**src/rtl/pipeline_hazard_ctrl.sv**
```systemverilog
// Pipeline hazard controller: stall/flush enables for a 5-stage pipe, miss FSM, perf counters, watchdog.
// Enables are same-cycle combinational; state/counters registered. Misses freeze the pipe until the cache handshakes.
module pipeline_hazard_ctrl #(
  parameter int MISS_TIMEOUT = 255,
  parameter int STALL_CNT_W  = 32
) (
  input  logic                   clk,
  input  logic                   rst_n,
  input  logic                   load_use_hazard,
  input  logic                   branch_mispredict,
  input  logic                   icache_miss,
  input  logic                   icache_ready,
  input  logic                   dcache_miss,
  input  logic                   dcache_ready,
  input  logic                   perf_clr,
  output logic                   pc_write_en,
  output logic                   if_id_write_en,
  output logic                   id_ex_write_en,
  output logic                   ex_mem_write_en,
  output logic                   mem_wb_write_en,
  output logic                   if_id_flush_en,
  output logic                   id_ex_flush_en,
  output logic                   ex_mem_flush_en,
  output logic                   icache_abort,
  output logic [STALL_CNT_W-1:0] stall_cycles,
  output logic [15:0]            flush_count,
  output logic                   miss_timeout,
  output logic [1:0]             state
);

  typedef enum logic [1:0] {
    RUN    = 2'd0,
    I_WAIT = 2'd1,
    D_WAIT = 2'd2
  } state_t;

  localparam int WAIT_W = (MISS_TIMEOUT < 2) ? 1 : $clog2(MISS_TIMEOUT + 1);
  localparam logic [WAIT_W-1:0] WAIT_MAX = WAIT_W'(MISS_TIMEOUT);
  localparam logic [WAIT_W-1:0] WAIT_HIT = WAIT_W'(MISS_TIMEOUT - 1);

  state_t            state_q;
  state_t            state_nxt;
  logic              i_pend;
  logic [WAIT_W-1:0] wait_cnt;

  logic pc_we_c, if_id_we_c, id_ex_we_c, ex_mem_we_c, mem_wb_we_c;
  logic if_id_fl_c, id_ex_fl_c, ex_mem_fl_c, abort_c;
  logic mp_flush, set_ipend;

  always_comb begin
    pc_we_c     = 1'b1;
    if_id_we_c  = 1'b1;
    id_ex_we_c  = 1'b1;
    ex_mem_we_c = 1'b1;
    mem_wb_we_c = 1'b1;
    if_id_fl_c  = 1'b0;
    id_ex_fl_c  = 1'b0;
    ex_mem_fl_c = 1'b0;
    abort_c     = 1'b0;
    mp_flush    = 1'b0;
    set_ipend   = 1'b0;
    state_nxt   = state_q;
    case (state_q)
      RUN: begin
        if (dcache_miss) begin
          {pc_we_c, if_id_we_c, id_ex_we_c, ex_mem_we_c, mem_wb_we_c} = 5'b00000;
          state_nxt = D_WAIT;
        end else if (branch_mispredict) begin
          {if_id_fl_c, id_ex_fl_c, ex_mem_fl_c} = 3'b111;
          abort_c  = icache_miss;
          mp_flush = 1'b1;
        end else if (icache_miss) begin
          pc_we_c = 1'b0;
          if (load_use_hazard) begin
            if_id_we_c = 1'b0;
            id_ex_fl_c = 1'b1;
          end else begin
            if_id_fl_c = 1'b1;
          end
          state_nxt = I_WAIT;
        end else if (load_use_hazard) begin
          pc_we_c    = 1'b0;
          if_id_we_c = 1'b0;
          id_ex_fl_c = 1'b1;
        end
      end
      I_WAIT: begin
        if (dcache_miss) begin
          {pc_we_c, if_id_we_c, id_ex_we_c, ex_mem_we_c, mem_wb_we_c} = 5'b00000;
          set_ipend = 1'b1;
          state_nxt = D_WAIT;
        end else if (branch_mispredict) begin
          // The redirect kills the outstanding fetch, so the miss is abandoned.
          {if_id_fl_c, id_ex_fl_c, ex_mem_fl_c} = 3'b111;
          abort_c   = 1'b1;
          mp_flush  = 1'b1;
          state_nxt = RUN;
        end else begin
          if (load_use_hazard) begin
            pc_we_c    = 1'b0;
            if_id_we_c = 1'b0;
            id_ex_fl_c = 1'b1;
          end else if (!icache_ready) begin
            pc_we_c    = 1'b0;
            if_id_fl_c = 1'b1;
          end
          if (icache_ready) state_nxt = RUN;
        end
      end
      D_WAIT: begin
        {pc_we_c, if_id_we_c, id_ex_we_c, ex_mem_we_c, mem_wb_we_c} = 5'b00000;
        if (dcache_ready) state_nxt = i_pend ? I_WAIT : RUN;
      end
      default: state_nxt = RUN;
    endcase
  end

  // While in reset the pipe sees the plain "advance" set regardless of the decoded state.
  assign pc_write_en     = pc_we_c     | ~rst_n;
  assign if_id_write_en  = if_id_we_c  | ~rst_n;
  assign id_ex_write_en  = id_ex_we_c  | ~rst_n;
  assign ex_mem_write_en = ex_mem_we_c | ~rst_n;
  assign mem_wb_write_en = mem_wb_we_c | ~rst_n;
  assign if_id_flush_en  = if_id_fl_c  & rst_n;
  assign id_ex_flush_en  = id_ex_fl_c  & rst_n;
  assign ex_mem_flush_en = ex_mem_fl_c & rst_n;
  assign icache_abort    = abort_c     & rst_n;
  assign state           = state_q;

  always_ff @(posedge clk or negedge rst_n) begin
    if (!rst_n) begin
      state_q      <= RUN;
      i_pend       <= 1'b0;
      wait_cnt     <= '0;
      stall_cycles <= '0;
      flush_count  <= '0;
      miss_timeout <= 1'b0;
    end else begin
      state_q <= state_nxt;

      if (set_ipend) i_pend <= 1'b1;
      else if (state_q == D_WAIT && dcache_ready) i_pend <= 1'b0;

      if (state_nxt == RUN) wait_cnt <= '0;
      else if (state_q != RUN && wait_cnt != WAIT_MAX) wait_cnt <= wait_cnt + WAIT_W'(1);

      // Saturated wait_cnt never re-crosses WAIT_HIT, so a clear stays cleared within one episode.
      if (perf_clr) miss_timeout <= 1'b0;
      else if (state_q != RUN && wait_cnt == WAIT_HIT) miss_timeout <= 1'b1;

      if (perf_clr) stall_cycles <= '0;
      else if (!pc_we_c && stall_cycles != '1) stall_cycles <= stall_cycles + STALL_CNT_W'(1);

      if (perf_clr) flush_count <= '0;
      else if (mp_flush && flush_count != 16'hFFFF) flush_count <= flush_count + 16'd1;
    end
  end

endmodule

```
**config.mk**
```make
export PLATFORM = ihp-sg13g2
export DESIGN_NAME = pipeline_hazard_ctrl
export DESIGN_NICKNAME = d
export VERILOG_FILES = /design/src/rtl/pipeline_hazard_ctrl.sv
export SDC_FILE = /design/constraint.sdc
export NUM_CORES = 1
export LEC_CHECK = 0
export BUFFER_PORTS_ARGS = -buffer_cell sg13g2_buf_1
export CAP_MARGIN = 5
export CORE_ASPECT_RATIO = 0.6
export CORE_MARGIN = 18
export CORE_UTILIZATION = 35
export DETAILED_ROUTE_END_ITERATION = 10
export MAX_ROUTING_LAYER = Metal4
export PLACE_DENSITY = 0.64
export SYNTH_ARGS = -nofsm -noshare
export SYNTH_HDL_FRONTEND = slang
export SYNTH_SLANG_ARGS = --single-unit
export TNS_END_PERCENT = 20
```
**constraint.sdc**
```tcl
create_clock -name clk -period 1.35 [get_ports clk]
set_clock_uncertainty 0.15 [all_clocks]
set_input_delay 0 -clock clk [delete_from_list [all_inputs] [get_ports clk]]
set_output_delay 0 -clock clk [all_outputs]
set_load 0.01 [all_outputs]
```
==> metrics.txt, run 1 <==
register area share after synthesis 50.9%; CP top delay family simple AND/OR/NAND/NOR gates; leak pwr 549 nW; register clock-pin slew on the reported worst setup and hold paths 30 ps; Die W 202 um; Synth Net Count 360; TritonCTS clock tree built; share of cells above drive strength 1 17.0%; share of the synthesized area in the top cell type 50.9%; reg2reg end stall_cycles[19]$_DFFE_PN0P_; RSZ-0062 raised after global routing true; Critical Path Source Type flop; CP cell instances and4_1, nand4_1, buf_2, buf_2, o21ai_1, nor3_2, xnor2_1, nor2_1; ANT nets after route 0; GRT Total Usage 9.02%; synthesized area 5780 um^2; Hold Path End wait_cnt[7]$_DFFE_PN0P_; first-pass GRT wire length 20,000 um; slowest stage delay, CP 200 ps; final worst slack -105 ps; Die H 136 um; layer with the highest usage Metal2; r2r setup slk -110 ps; reg2reg path depth 8; DP Area 7000 um^2; Mean Syn Cell Area 16.5 um^2; Nets 550; crit path kind reg2reg; final setup vio count 25; num ports 69; # diodes 0; DRT iter0 DRCs 172; Max Cap Viol 0; failing checks fanout limit, setup timing; register area 2970 um^2; Min Clock Period, post-route 1460 ps; multi-input logic area 2740 um^2; Syn-to-layout area delta 42.5%; FILL cells 951; Site Rows 26; WP data required 1370 ps; #FFs+latches synth 60; CP max FO 4; Vias/cell 5.51; dpl cells 509; slew of the pin with the lowest slew margin 251 ps; number of H-tree levels 4; Buf+Inv Stages, Crit Path 2; vias in the first global route 3,261; GR Util Metal4 0%; clk buf depth 2; wire per inst 23.4 um; GPL Wtd Cong 0.656; Metal3 wire length 6270 um; die area 27,400 um^2; non-filler cells, final 554; Final Cycle Share 108%; PortBufs 68; Max IR drop VDD 28.1 mV; grt ovf 0; Warnings, synthesis 1; max-fanout violation count 1; DRT Metal2 WL 6490 um; highest clock rate 0.687 GHz; clock latency on the worst-skew pair 290 ps; predominant post-synthesis flop cell dfrbpq_1; Yosys top cell by area dfrbpq_1; Worst Hold Class in2reg; Well Taps 0; Cells after Synth 351; WHS Path Cells 6; largest net degree at the start of global routing 17; first drt pass iteration count 4; clock root buffer buf_8; endpoint type of the worst setup path flop; Critical-path top delay cell o21ai_1; Slew Viols, Final 0; hpwl dp 9530 um; final-report hold violation count 0; worst hold start dcache_miss; Metal4 WL 179 um; Worst EP arrival 1470 ps; FF-to-FF Start stall_cycles[24]$_DFFE_PN0P_; P per Cell Area 686 nW/um^2; top cells by area, synth dfrbpq_1 (51%), xnor2_1 (8.3%), nor2_1 (7.8%); WL final 12,900 um; initial core utilization 35.5%; Core ar. 16,300 um^2; most used cell, CP buf_2; status finished, violations left; Finished Cell Area 8240 um^2; Slew Limit Headroom 90.0%; post-synth cell types 29; residual DRC count 0; GR Util Metal2 14.9%; CTS Sinks 60; Metal3 capacity usage during global routing 11.3%; initial antenna violation count 0; via count 3,051; CTS buffer count 17
## through the flow
stage	util (%)	total power [mW]	hold WS, ps	setup TNS (ps)	setup slack, ps
2_1_floorplan	-	2.84	-109	-2140	-116
3_3_place_gp	43.0	3.03	78.6	-1640	-108
3_5_place_dp	43.0	3.04	82.7	-2410	-127
4_1_cts	49.9	5.65	24.0	-693	-89.8
5_1_grt	50.6	5.83	86.2	-4030	-179
6_report	50.6	5.65	77.5	-1270	-105
## sequential cells by signal, indices dropped and copies added (netlist names)
name and cells:
i_pend 1, stall_cycles 32, state 2, flush_count 16
miss_timeout 1, wait_cnt 8
## routing by layer
| layer | up-vias | part of all wire (%) |
|---|---|---|
| Metal1 | 1615 | - |
| Metal2 | 1391 | 50 |
| Metal3 | 45 | 48 |
| Metal4 | 0 | 1.4 |
| Metal5 | - | 0 |
## power breakdown
part           internal [mW]  switching [mW]
combinational          0.225           0.293
clock                   1.87           0.693
sequential              2.53          0.0408
total                   4.62            1.03
## cells by family (layout without fill, tap and decap cells)
| group | after synthesis | after routing | share of synthesized area, % |
|---|---|---|---|
| flip-flops | 60 | 60 | 50.9 |
| buffers and inverters | 34 | 237 | 4.74 |
| XOR/XNOR | 45 | 45 | 11.3 |
| AO/OA/AOI/OAI | 24 | 24 | 3.99 |
| AND/OR/NAND/NOR | 187 | 187 | 28.8 |
| multiplexers | 1 | 1 | 0.314 |
## how the worst max path moves through the flow
stage,startpoint,slack (ps),cells after the start,endpoint
2_1_floorplan,stall_cycles[12]$_DFFE_PN0P_,-120,7,stall_cycles[29]$_DFFE_PN0P_
3_3_place_gp,stall_cycles[15]$_DFFE_PN0P_,-110,7,stall_cycles[29]$_DFFE_PN0P_
3_5_place_dp,stall_cycles[3]$_DFFE_PN0P_,-130,6,stall_cycles[29]$_DFFE_PN0P_
4_1_cts,stall_cycles[10]$_DFFE_PN0P_,-90,8,stall_cycles[27]$_DFFE_PN0P_
5_1_grt,stall_cycles[15]$_DFFE_PN0P_,-180,7,stall_cycles[29]$_DFFE_PN0P_
6_report,stall_cycles[24]$_DFFE_PN0P_,-110,8,stall_cycles[19]$_DFFE_PN0P_
## cells in the mapped netlist (9+ instances only)
library cell   n
xor2_1        12
dfrbpq_1      60
nor4_1        10
nand3_1       13
nand2_1       28
xnor2_1       33
a21oi_1        9
nor3_1        25
o21ai_1       12
nor2_1        62
nand4_1       11
inv_1         20
## worst register-to-register path, stage delays in order, from the launching register on
cell and delay (ps):
dfrbpq_2 180, and4_1 180, nand4_1 120, buf_2 120
buf_2 90, o21ai_1 200, nor3_2 100, xnor2_1 120
nor2_1 60
## cell usage in the layout, fill, tap and decap left out, types with 2 or more instances in the layout
cell type	count
buf_8	6
dlygate4sd3_1	6
nor3_2	15
nor4_2	5
and4_1	6
nand3_1	13
xnor2_1	33
nor3_1	13
a221oi_1	2
nor2_1	56
nor4_1	5
or2_1	2
dfrbpq_1	45
buf_1	158
nor2_2	6
a21oi_1	8
xor2_1	12
dfrbpq_2	15
o21ai_1	12
and2_1	7
and3_1	7
inv_1	24
nand4_1	11
buf_2	20
nand2_1	28
nor2b_1	2
nand2b_1	6
buf_16	16
buf_4	6
## cell type report
class                           instances  area share, %
Sequential cell                        60           36.0
Inverter                               20           1.32
Timing Repair Buffer                  185           19.0
Clock buffer                           28           10.1
Multi-Input combinational cell        257           33.3
Clock inverter                          4          0.264
## timing repair
action                                  in CTS  in global routing
gates cloned                                 0                  0
setup buffers                                6                  0
pin swaps                                   13                 11
hold buffers                                 7                  0
endpoints found under the setup margin      35                 52
gates resized for setup                     16                 23
endpoints found under the hold margin       26                  0
(Power assumes the default switching activity.)
==> run 2: changes to the inputs <==
--- a/config.mk
+++ b/config.mk
@@ -13,6 +13,7 @@
 export DETAILED_ROUTE_END_ITERATION = 10
 export MAX_ROUTING_LAYER = Metal4
 export PLACE_DENSITY = 0.64
+export SKIP_LAST_GASP = 1
 export SYNTH_ARGS = -nofsm -noshare
 export SYNTH_HDL_FRONTEND = slang
 export SYNTH_SLANG_ARGS = --single-unit
==> run 2 against run 1 <==
The flow still finishes with violations (fanout limit, setup timing); first-iteration DRC count fell by 7.0%; die area did not move; hold slack got worse by 24 ps; utilization fell by 0.57 points; combinational power fell by 2%; register-to-register slack barely moved; final cell count did not move; largest power group unchanged.
==> metrics.txt, run 2 (synthesis results as in run 1) <==
status finished, violations left (unchanged); failing checks fanout limit, setup timing (unchanged); most frequent cells in the layout buf_1 (164), nor2_1 (60), dfrbpq_1 (44) (was buf_1 (158), nor2_1 (56), dfrbpq_1 (45)); largest registers stall_cycles: 32 flops, flush_count: 16 flops, wait_cnt: 8 flops (unchanged); Worst Hold Class in2reg (unchanged); dpl cells 509 (unchanged); r2r setup slk -90 ps (was -110 ps); CTS Sinks 60 (unchanged); Slew Viols, Final 0 (unchanged); final-report hold violation count 0 (unchanged); Buf+Inv Stages, Crit Path 2 (unchanged); slowest stage delay, CP 190 ps (was 200 ps); PortBufs 68 (unchanged); Final Cycle Share 107% (was 108%); Hold Path End wait_cnt[7]$_DFFE_PN0P_ (unchanged); WP data required 1370 ps (about the same); Site Rows 26 (unchanged); highest clock rate 0.692 GHz (was 0.687 GHz); residual DRC count 0 (unchanged); endpoint type of the worst setup path flop (unchanged); reg2reg path depth 8 (unchanged); Vias/cell 5.49 (was 5.51); Min Clock Period, post-route 1440 ps (was 1460 ps); Die W 202 um (unchanged); initial antenna violation count 0 (unchanged); slew of the pin with the lowest slew margin 252 ps (was 251 ps); DRT iter0 DRCs 160 (was 172); GRT Total Usage 8.98% (was 9.02%); CP cell instances and4_1, nand4_1, buf_2, buf_1, o21ai_1, nor3_1, xnor2_1, nor2_1 (was and4_1, nand4_1, buf_2, buf_2, o21ai_1, nor3_2, xnor2_1, nor2_1); clk buf depth 2 (unchanged); Syn-to-layout area delta 40.9% (was 42.5%); non-filler cells, final 554 (unchanged); largest net degree at the start of global routing 17 (unchanged); WL final 12,700 um (was 12,900 um); ANT nets after route 0 (unchanged); via count 3,044 (was 3,051); Well Taps 0 (unchanged); register clock-pin slew on the reported worst setup and hold paths 30 ps (about the same); max-fanout violation count 1 (unchanged); Finished Cell Area 8140 um^2 (was 8240 um^2); Max IR drop VDD 31.4 mV (was 28.1 mV); most common cell after layout, fill and taps aside buf_1 (unchanged); die area 27,400 um^2 (unchanged); leak pwr 555 nW (was 549 nW); # diodes 0 (unchanged); CP max FO 4 (unchanged); max reg flops 32 (unchanged); WHS Path Cells 6 (unchanged); Gate power share 9.0% (was 9.2%); worst slack, placed -127 ps (unchanged); Die H 136 um (unchanged); grt ovf 0 (unchanged); Pint 4.62 mW (about the same); CTS buffer count 17 (unchanged); switch share 18.1% (was 18.2%); register share of total power 45.6% (was 45.5%); TritonCTS clock tree built (unchanged); Core ar. 16,300 um^2 (unchanged); wire per inst 22.9 um (was 23.4 um); Most flops, register stall_cycles (unchanged); Clock Power Share 45.5% (was 45.4%); stages on the worst setup path 8 (unchanged); worst hold start dcache_miss (unchanged); GPL Wtd Cong 0.656 (unchanged); num ports 69 (unchanged); switching power 1.02 mW (was 1.03 mW); CP top delay family simple AND/OR/NAND/NOR gates (unchanged); Worst EP arrival 1460 ps (was 1470 ps); share of cells above drive strength 1 13.9% (was 17.0%); Max Cap Viol 0 (unchanged); first drt pass iteration count 4 (unchanged); clock latency on the worst-skew pair 290 ps (about the same); DP Area 7000 um^2 (unchanged); first-pass GRT wire length 19,900 um (was 20,000 um); initial core utilization 35.5% (unchanged); crit path kind reg2reg (unchanged); Nets 550 (unchanged); final setup vio count 27 (was 25); hpwl dp 9530 um (unchanged); Critical-path top delay cell and4_1 (was o21ai_1); P per Cell Area 693 nW/um^2 (was 686 nW/um^2); number of H-tree levels 4 (unchanged); Fin Setup TNS -1330 ps (was -1270 ps); Critical Path Source Type flop (unchanged); Slew Limit Headroom 90.0% (about the same); reg2reg end stall_cycles[19]$_DFFE_PN0P_ (unchanged); FF-to-FF Start stall_cycles[25]$_DFFE_PN0P_ (was stall_cycles[24]$_DFFE_PN0P_); RSZ-0062 raised after global routing true (unchanged); clock root buffer buf_8 (unchanged); final worst slack -94.6 ps (was -105 ps); vias in the first global route 3,257 (was 3,261)
-- run 2: changes by cell type in the layout (fill, tap and decap cells not counted), sizes merged --
cell         previous run  this run
dlygate4sd3             6         7
dlygate4sd2             1         0
-- run 2: timing repair --
action	CTS	global route
cloned	0	0
setup buffers	6	1
hold buffers	7	0
hold endpoints to repair	26	0
pin swaps	5	4
endpoints found under the setup margin	35	51
resized for setup	11	12
-- run 2: worst max path at each step --
stage | startpoint | endpoint
CTS | stall_cycles[10]$_DFFE_PN0P_ | stall_cycles[27]$_DFFE_PN0P_
detailed placement | stall_cycles[3]$_DFFE_PN0P_ | stall_cycles[29]$_DFFE_PN0P_
global placement | stall_cycles[15]$_DFFE_PN0P_ | stall_cycles[29]$_DFFE_PN0P_
finish | stall_cycles[25]$_DFFE_PN0P_ | stall_cycles[19]$_DFFE_PN0P_
floorplan | stall_cycles[12]$_DFFE_PN0P_ | stall_cycles[29]$_DFFE_PN0P_
global route | stall_cycles[15]$_DFFE_PN0P_ | stall_cycles[29]$_DFFE_PN0P_
-- run 2: through the flow --
step                power, mW  hold WS, ps  utilization, %
finish                   5.64         53.8            50.0
global route             5.82         76.9            50.0
CTS                      5.64         24.0            49.7
detailed placement       3.04         82.7            43.0
global placement         3.03         78.6            43.0
floorplan                2.84         -109               -
-- run 2: worst register-to-register path, stage by stage, from the launching register on --
cell and delay [ps]:
dfrbpq_1 180, and4_1 190, nand4_1 120, buf_2 120, buf_1 90, o21ai_1 190, nor3_1 110, xnor2_1 120
nor2_1 60
-- run 2: area by class of cell --
cell class / count / area (um^2)
fillers: 949 / 8130
flip-flops and latches: 60 / 2970
multi-input cells: 257 / 2670
repair buffers: 185 / 1550
clock buffers: 28 / 829
inverters: 20 / 109
clock inverters: 4 / 21.8
-- run 2: power by group through the flow --
stage / Sequential [mW] / Clock (mW) / Combinational, mW
after CTS: 2.57 / 2.59 / 0.484
after global routing: 2.58 / 2.68 / 0.565
final: 2.57 / 2.56 / 0.506
after detailed placement: 2.59 / 0 / 0.451
after floorplan: 2.60 / 0 / 0.237
after global placement: 2.58 / 0 / 0.446
-- run 2: per-layer routing --
| metal | routed length [um] | vias to the layer above | track usage (%) |
|---|---|---|---|
| Metal1 | - | 1619 | - |
| Metal2 | 6340 | 1393 | 14.7 |
| Metal3 | 6200 | 32 | 11.3 |
| Metal4 | 159 | 0 | 0 |
| Metal5 | 0 | - | - |
==> run 3: changes to the inputs <==
--- a/config.mk
+++ b/config.mk
@@ -5,6 +5,7 @@
 export SDC_FILE = /design/constraint.sdc
 export NUM_CORES = 1
 export LEC_CHECK = 0
+export ABC_AREA = 1
 export BUFFER_PORTS_ARGS = -buffer_cell sg13g2_buf_1
 export CAP_MARGIN = 5
 export CORE_ASPECT_RATIO = 0.6
==> run 3 against run 2 <==
The run still ends with fanout limit, setup timing unresolved; hold slack worse by 46 ps; largest power group is now the clock network; critical path type unchanged; sequential power decreased by 3%; flip-flop and latch count is the same; synthesized cell count up 25%; register-to-register slack got worse by 1200 ps; global-route usage is 0.48 points higher; utilization grew 2.1 points; setup slack lost 1200 ps; sequential share of layout area fell by 2.2 points.
==> metrics.txt, run 3 <==
Simple-Gate Fraction of Synth Area 38.3% (was 28.8%); share of cells above drive strength 1 7.21% (was 13.9%); Worst EP arrival 2710 ps (was 1460 ps); Max Cap Viol 0 (unchanged); via count 3,500 (was 3,044); Most flops, register stall_cycles (unchanged); CTS Sinks 60 (unchanged); Syn-to-layout area delta 44.6% (was 40.9%); Vias/cell 5.15 (was 5.49); grt ovf 0 (unchanged); clock root buffer buf_8 (unchanged); mux share of post-synthesis cell area 0% (was 0.314%); endpoint type of the worst setup path flop (unchanged); vias in the first global route 3,696 (was 3,257); Synth Net Count 446 (was 360); register clock-pin slew on the reported worst setup and hold paths 30 ps (about the same); register share of total power 45.4% (was 45.6%); final core occ 52.2% (was 50.0%); reg2reg end stall_cycles[22]$_DFFE_PN0P_ (was stall_cycles[19]$_DFFE_PN0P_); Die H 137 um (was 136 um); Pwr Total 5.51 mW (was 5.64 mW); max reg flops 32 (unchanged); largest net degree at the start of global routing 17 (unchanged); share of the synthesized area in the top cell type 49.5% (was 50.9%); most frequent cells in the layout buf_1 (211), nand2_1 (80), nor2_1 (70) (was buf_1 (164), nor2_1 (60), dfrbpq_1 (44)); r2r setup slk -1340 ps (was -90 ps); WL final 13,600 um (was 12,700 um); WP data required 1370 ps (about the same); Max IR drop VDD 8.59 mV (was 31.4 mV); P per Cell Area 642 nW/um^2 (was 693 nW/um^2); Warnings, synthesis 1 (unchanged); Min Clock Period, post-route 2690 ps (was 1440 ps); num ports 69 (unchanged); final-report hold violation count 0 (unchanged); FF-to-FF Start stall_cycles[0]$_DFFE_PN0P_ (was stall_cycles[25]$_DFFE_PN0P_); top cells by area, synth dfrbpq_1 (49%), nand2_1 (10%), nor2_1 (8.6%) (was dfrbpq_1 (51%), xnor2_1 (8.3%), nor2_1 (7.8%)); CP cell instances nand2_2, nor3_2, nand4_1, nor3_2, nand4_1, buf_2, nor3_2, nand4_1, nor3_2, nand4_1, nor3_2, nand4_1, nor3_2, nand4_1, nand2_2, nand2_2, buf_4, nand2_1, nand2_1 (was and4_1, nand4_1, buf_2, buf_1, o21ai_1, nor3_1, xnor2_1, nor2_1); ANT nets after route 0 (unchanged); initial antenna violation count 0 (unchanged); Mean Syn Cell Area 13.6 um^2 (was 16.5 um^2); reg2reg path depth 19 (was 8); Gate power share 8.2% (was 9.0%); WHS Path Cells 5 (was 6); Critical Path Source Type flop (unchanged); leak pwr 537 nW (was 555 nW); Final Cycle Share 199% (was 107%); die area 28,000 um^2 (was 27,400 um^2); register area 2940 um^2 (was 2970 um^2); most common cell in the netlist nand2_1 (was nor2_1); Cells after Synth 437 (was 351); synthesized area 5940 um^2 (was 5780 um^2); first-pass GRT wire length 22,200 um (was 19,900 um); residual DRC count 0 (unchanged); Slew Viols, Final 0 (unchanged); RSZ-0062 raised after global routing true (unchanged); CTS buffer count 17 (unchanged); crit path kind reg2reg (unchanged); worst hold start perf_clr (was dcache_miss); predominant post-synthesis flop cell dfrbpq_1 (unchanged); Core ar. 16,500 um^2 (was 16,300 um^2); # diodes 0 (unchanged); slew of the pin with the lowest slew margin 271 ps (was 252 ps); register area share after synthesis 49.5% (was 50.9%); Pint 4.55 mW (was 4.62 mW); wire per inst 19.9 um (was 22.9 um); GRT Total Usage 9.46% (was 8.98%); switching power 0.965 mW (was 1.02 mW); clock latency on the worst-skew pair 300 ps (was 290 ps); post-synthesis compound-gate area fraction 3.60% (was 3.99%); highest clock rate 0.372 GHz (was 0.692 GHz); Critical-path top delay cell nand4_1 (was and4_1); Well Taps 0 (unchanged); switch share 17.5% (was 18.1%); largest family of logic cells by synthesized area simple AND/OR/NAND/NOR gates (unchanged); Clock Power Share 46.4% (was 45.5%); multi-input logic area 2560 um^2 (was 2670 um^2); TritonCTS clock tree built (unchanged); CP max FO 8 (was 4); DRT iter0 DRCs 177 (was 160); Die W 204 um (was 202 um); failing checks fanout limit, setup timing (unchanged); first drt pass iteration count 4 (unchanged); commonest cells in the netlist nand2_1 (83), nor2_1 (70), inv_1 (61) (was nor2_1 (62), dfrbpq_1 (60), xnor2_1 (33)); post-synth cell types 22 (was 29); GPL Wtd Cong 0.669 (was 0.656); number of H-tree levels 4 (unchanged); initial core utilization 36.1% (was 35.5%); xor/xnor share of the synthesized area 0.977% (was 11.3%); PortBufs 68 (unchanged); status finished, violations left (unchanged); max-fanout violation count 1 (unchanged); final setup vio count 51 (was 27); Yosys top cell by area dfrbpq_1 (unchanged); clk buf depth 2 (unchanged); Hold Path End stall_cycles[15]$_DFFE_PN0P_ (was wait_cnt[7]$_DFFE_PN0P_); Fin Setup TNS -52,070 ps (was -1330 ps); hpwl dp 10,600 um (was 9530 um); FILL cells 984 (was 949); final worst slack -1340 ps (was -94.6 ps); Slew Limit Headroom 89.2% (was 90.0%); #FFs+latches synth 60 (unchanged); Nets 676 (was 550); Worst Hold Class in2reg (unchanged); Site Rows 26 (unchanged); most common cell after layout, fill and taps aside buf_1 (unchanged); slowest stage delay, CP 200 ps (was 190 ps); largest registers stall_cycles: 32 flops, flush_count: 16 flops, wait_cnt: 8 flops (unchanged)
==> run 3: changes by cell type after synthesis, moves of 7 or more <==
cell	previous run	this run
and2_1	8	1
buf_1	7	14
inv_1	20	61
nand2_1	28	83
nand3_1	13	37
nor2_1	62	70
nor3_1	25	50
nor4_1	10	0
xnor2_1	33	3
xor2_1	12	1
==> run 3: power by group through the flow <==
stage	logic, mW	registers [mW]	clock network [mW]
final	0.450	2.50	2.56
after global routing	0.500	2.51	2.69
after CTS	0.448	2.50	2.61
after detailed placement	0.423	2.53	0
after global placement	0.412	2.52	0
after floorplan	0.173	2.54	0
==> run 3: worst max-delay path: cells and delay by family, from the launching register on <==
kind / cells / cell delay [ps]
simple gates: 17 / 1970
buf+inv: 2 / 240
flops: 1 / 190
==> run 3: kinds of logic after synthesis <==
group | count (synthesis)
flip-flops | 60
XOR/XNOR | 4
buffers and inverters | 77
AO/OA/AOI/OAI | 23
AND/OR/NAND/NOR | 273
==> run 3: routing by layer <==
layer	vias to the layer above	GRT usage, %	wire length (um)
Metal3	34	12.3	6690
Metal1	1927	-	-
Metal4	0	0	137
Metal5	-	-	0
Metal2	1539	15.3	6720
==> run 3: cell type report <==
cell class | instances | area share [%]
Clock buffer | 28 | 9.65
Clock inverter | 4 | 0.253
Inverter | 61 | 3.87
Multi-Input combinational cell | 300 | 29.8
Sequential cell | 60 | 34.3
Timing Repair Buffer | 227 | 22.1
==> run 3: per-stage QoR <==
step	setup WS, ps	area (um^2)	std cells	hold slack [ps]
final	-1340	8590	680	7.95
after global routing	-1580	8590	680	13.2
after CTS	-1260	8580	680	1.62
after detailed placement	-1270	7500	629	76.3
after global placement	-1140	7500	629	58.3
after floorplan	-1560	5980	437	-106
==> run 3: timing repair <==
item | CTS | global route
cloned | 0 | 0
setup buffers | 9 | 3
hold buffers | 10 | 0
pin swaps | 0 | 1
setup endpoints to repair | 51 | 60
resized for setup | 1 | 2
endpoints found under the hold margin | 22 | 0
==> run 3: how the worst max path moves through the flow <==
stage | from | to | slack (ps) | cells past startpoint
2_1_floorplan | stall_cycles[0]$_DFFE_PN0P_ | stall_cycles[27]$_DFFE_PN0P_ | -1560 | 18
3_3_place_gp | stall_cycles[2]$_DFFE_PN0P_ | stall_cycles[22]$_DFFE_PN0P_ | -1140 | 19
3_5_place_dp | stall_cycles[2]$_DFFE_PN0P_ | stall_cycles[8]$_DFFE_PN0P_ | -1270 | 19
4_1_cts | stall_cycles[0]$_DFFE_PN0P_ | stall_cycles[18]$_DFFE_PN0P_ | -1260 | 19
5_1_grt | stall_cycles[0]$_DFFE_PN0P_ | stall_cycles[22]$_DFFE_PN0P_ | -1580 | 19
6_report | stall_cycles[0]$_DFFE_PN0P_ | stall_cycles[22]$_DFFE_PN0P_ | -1340 | 19
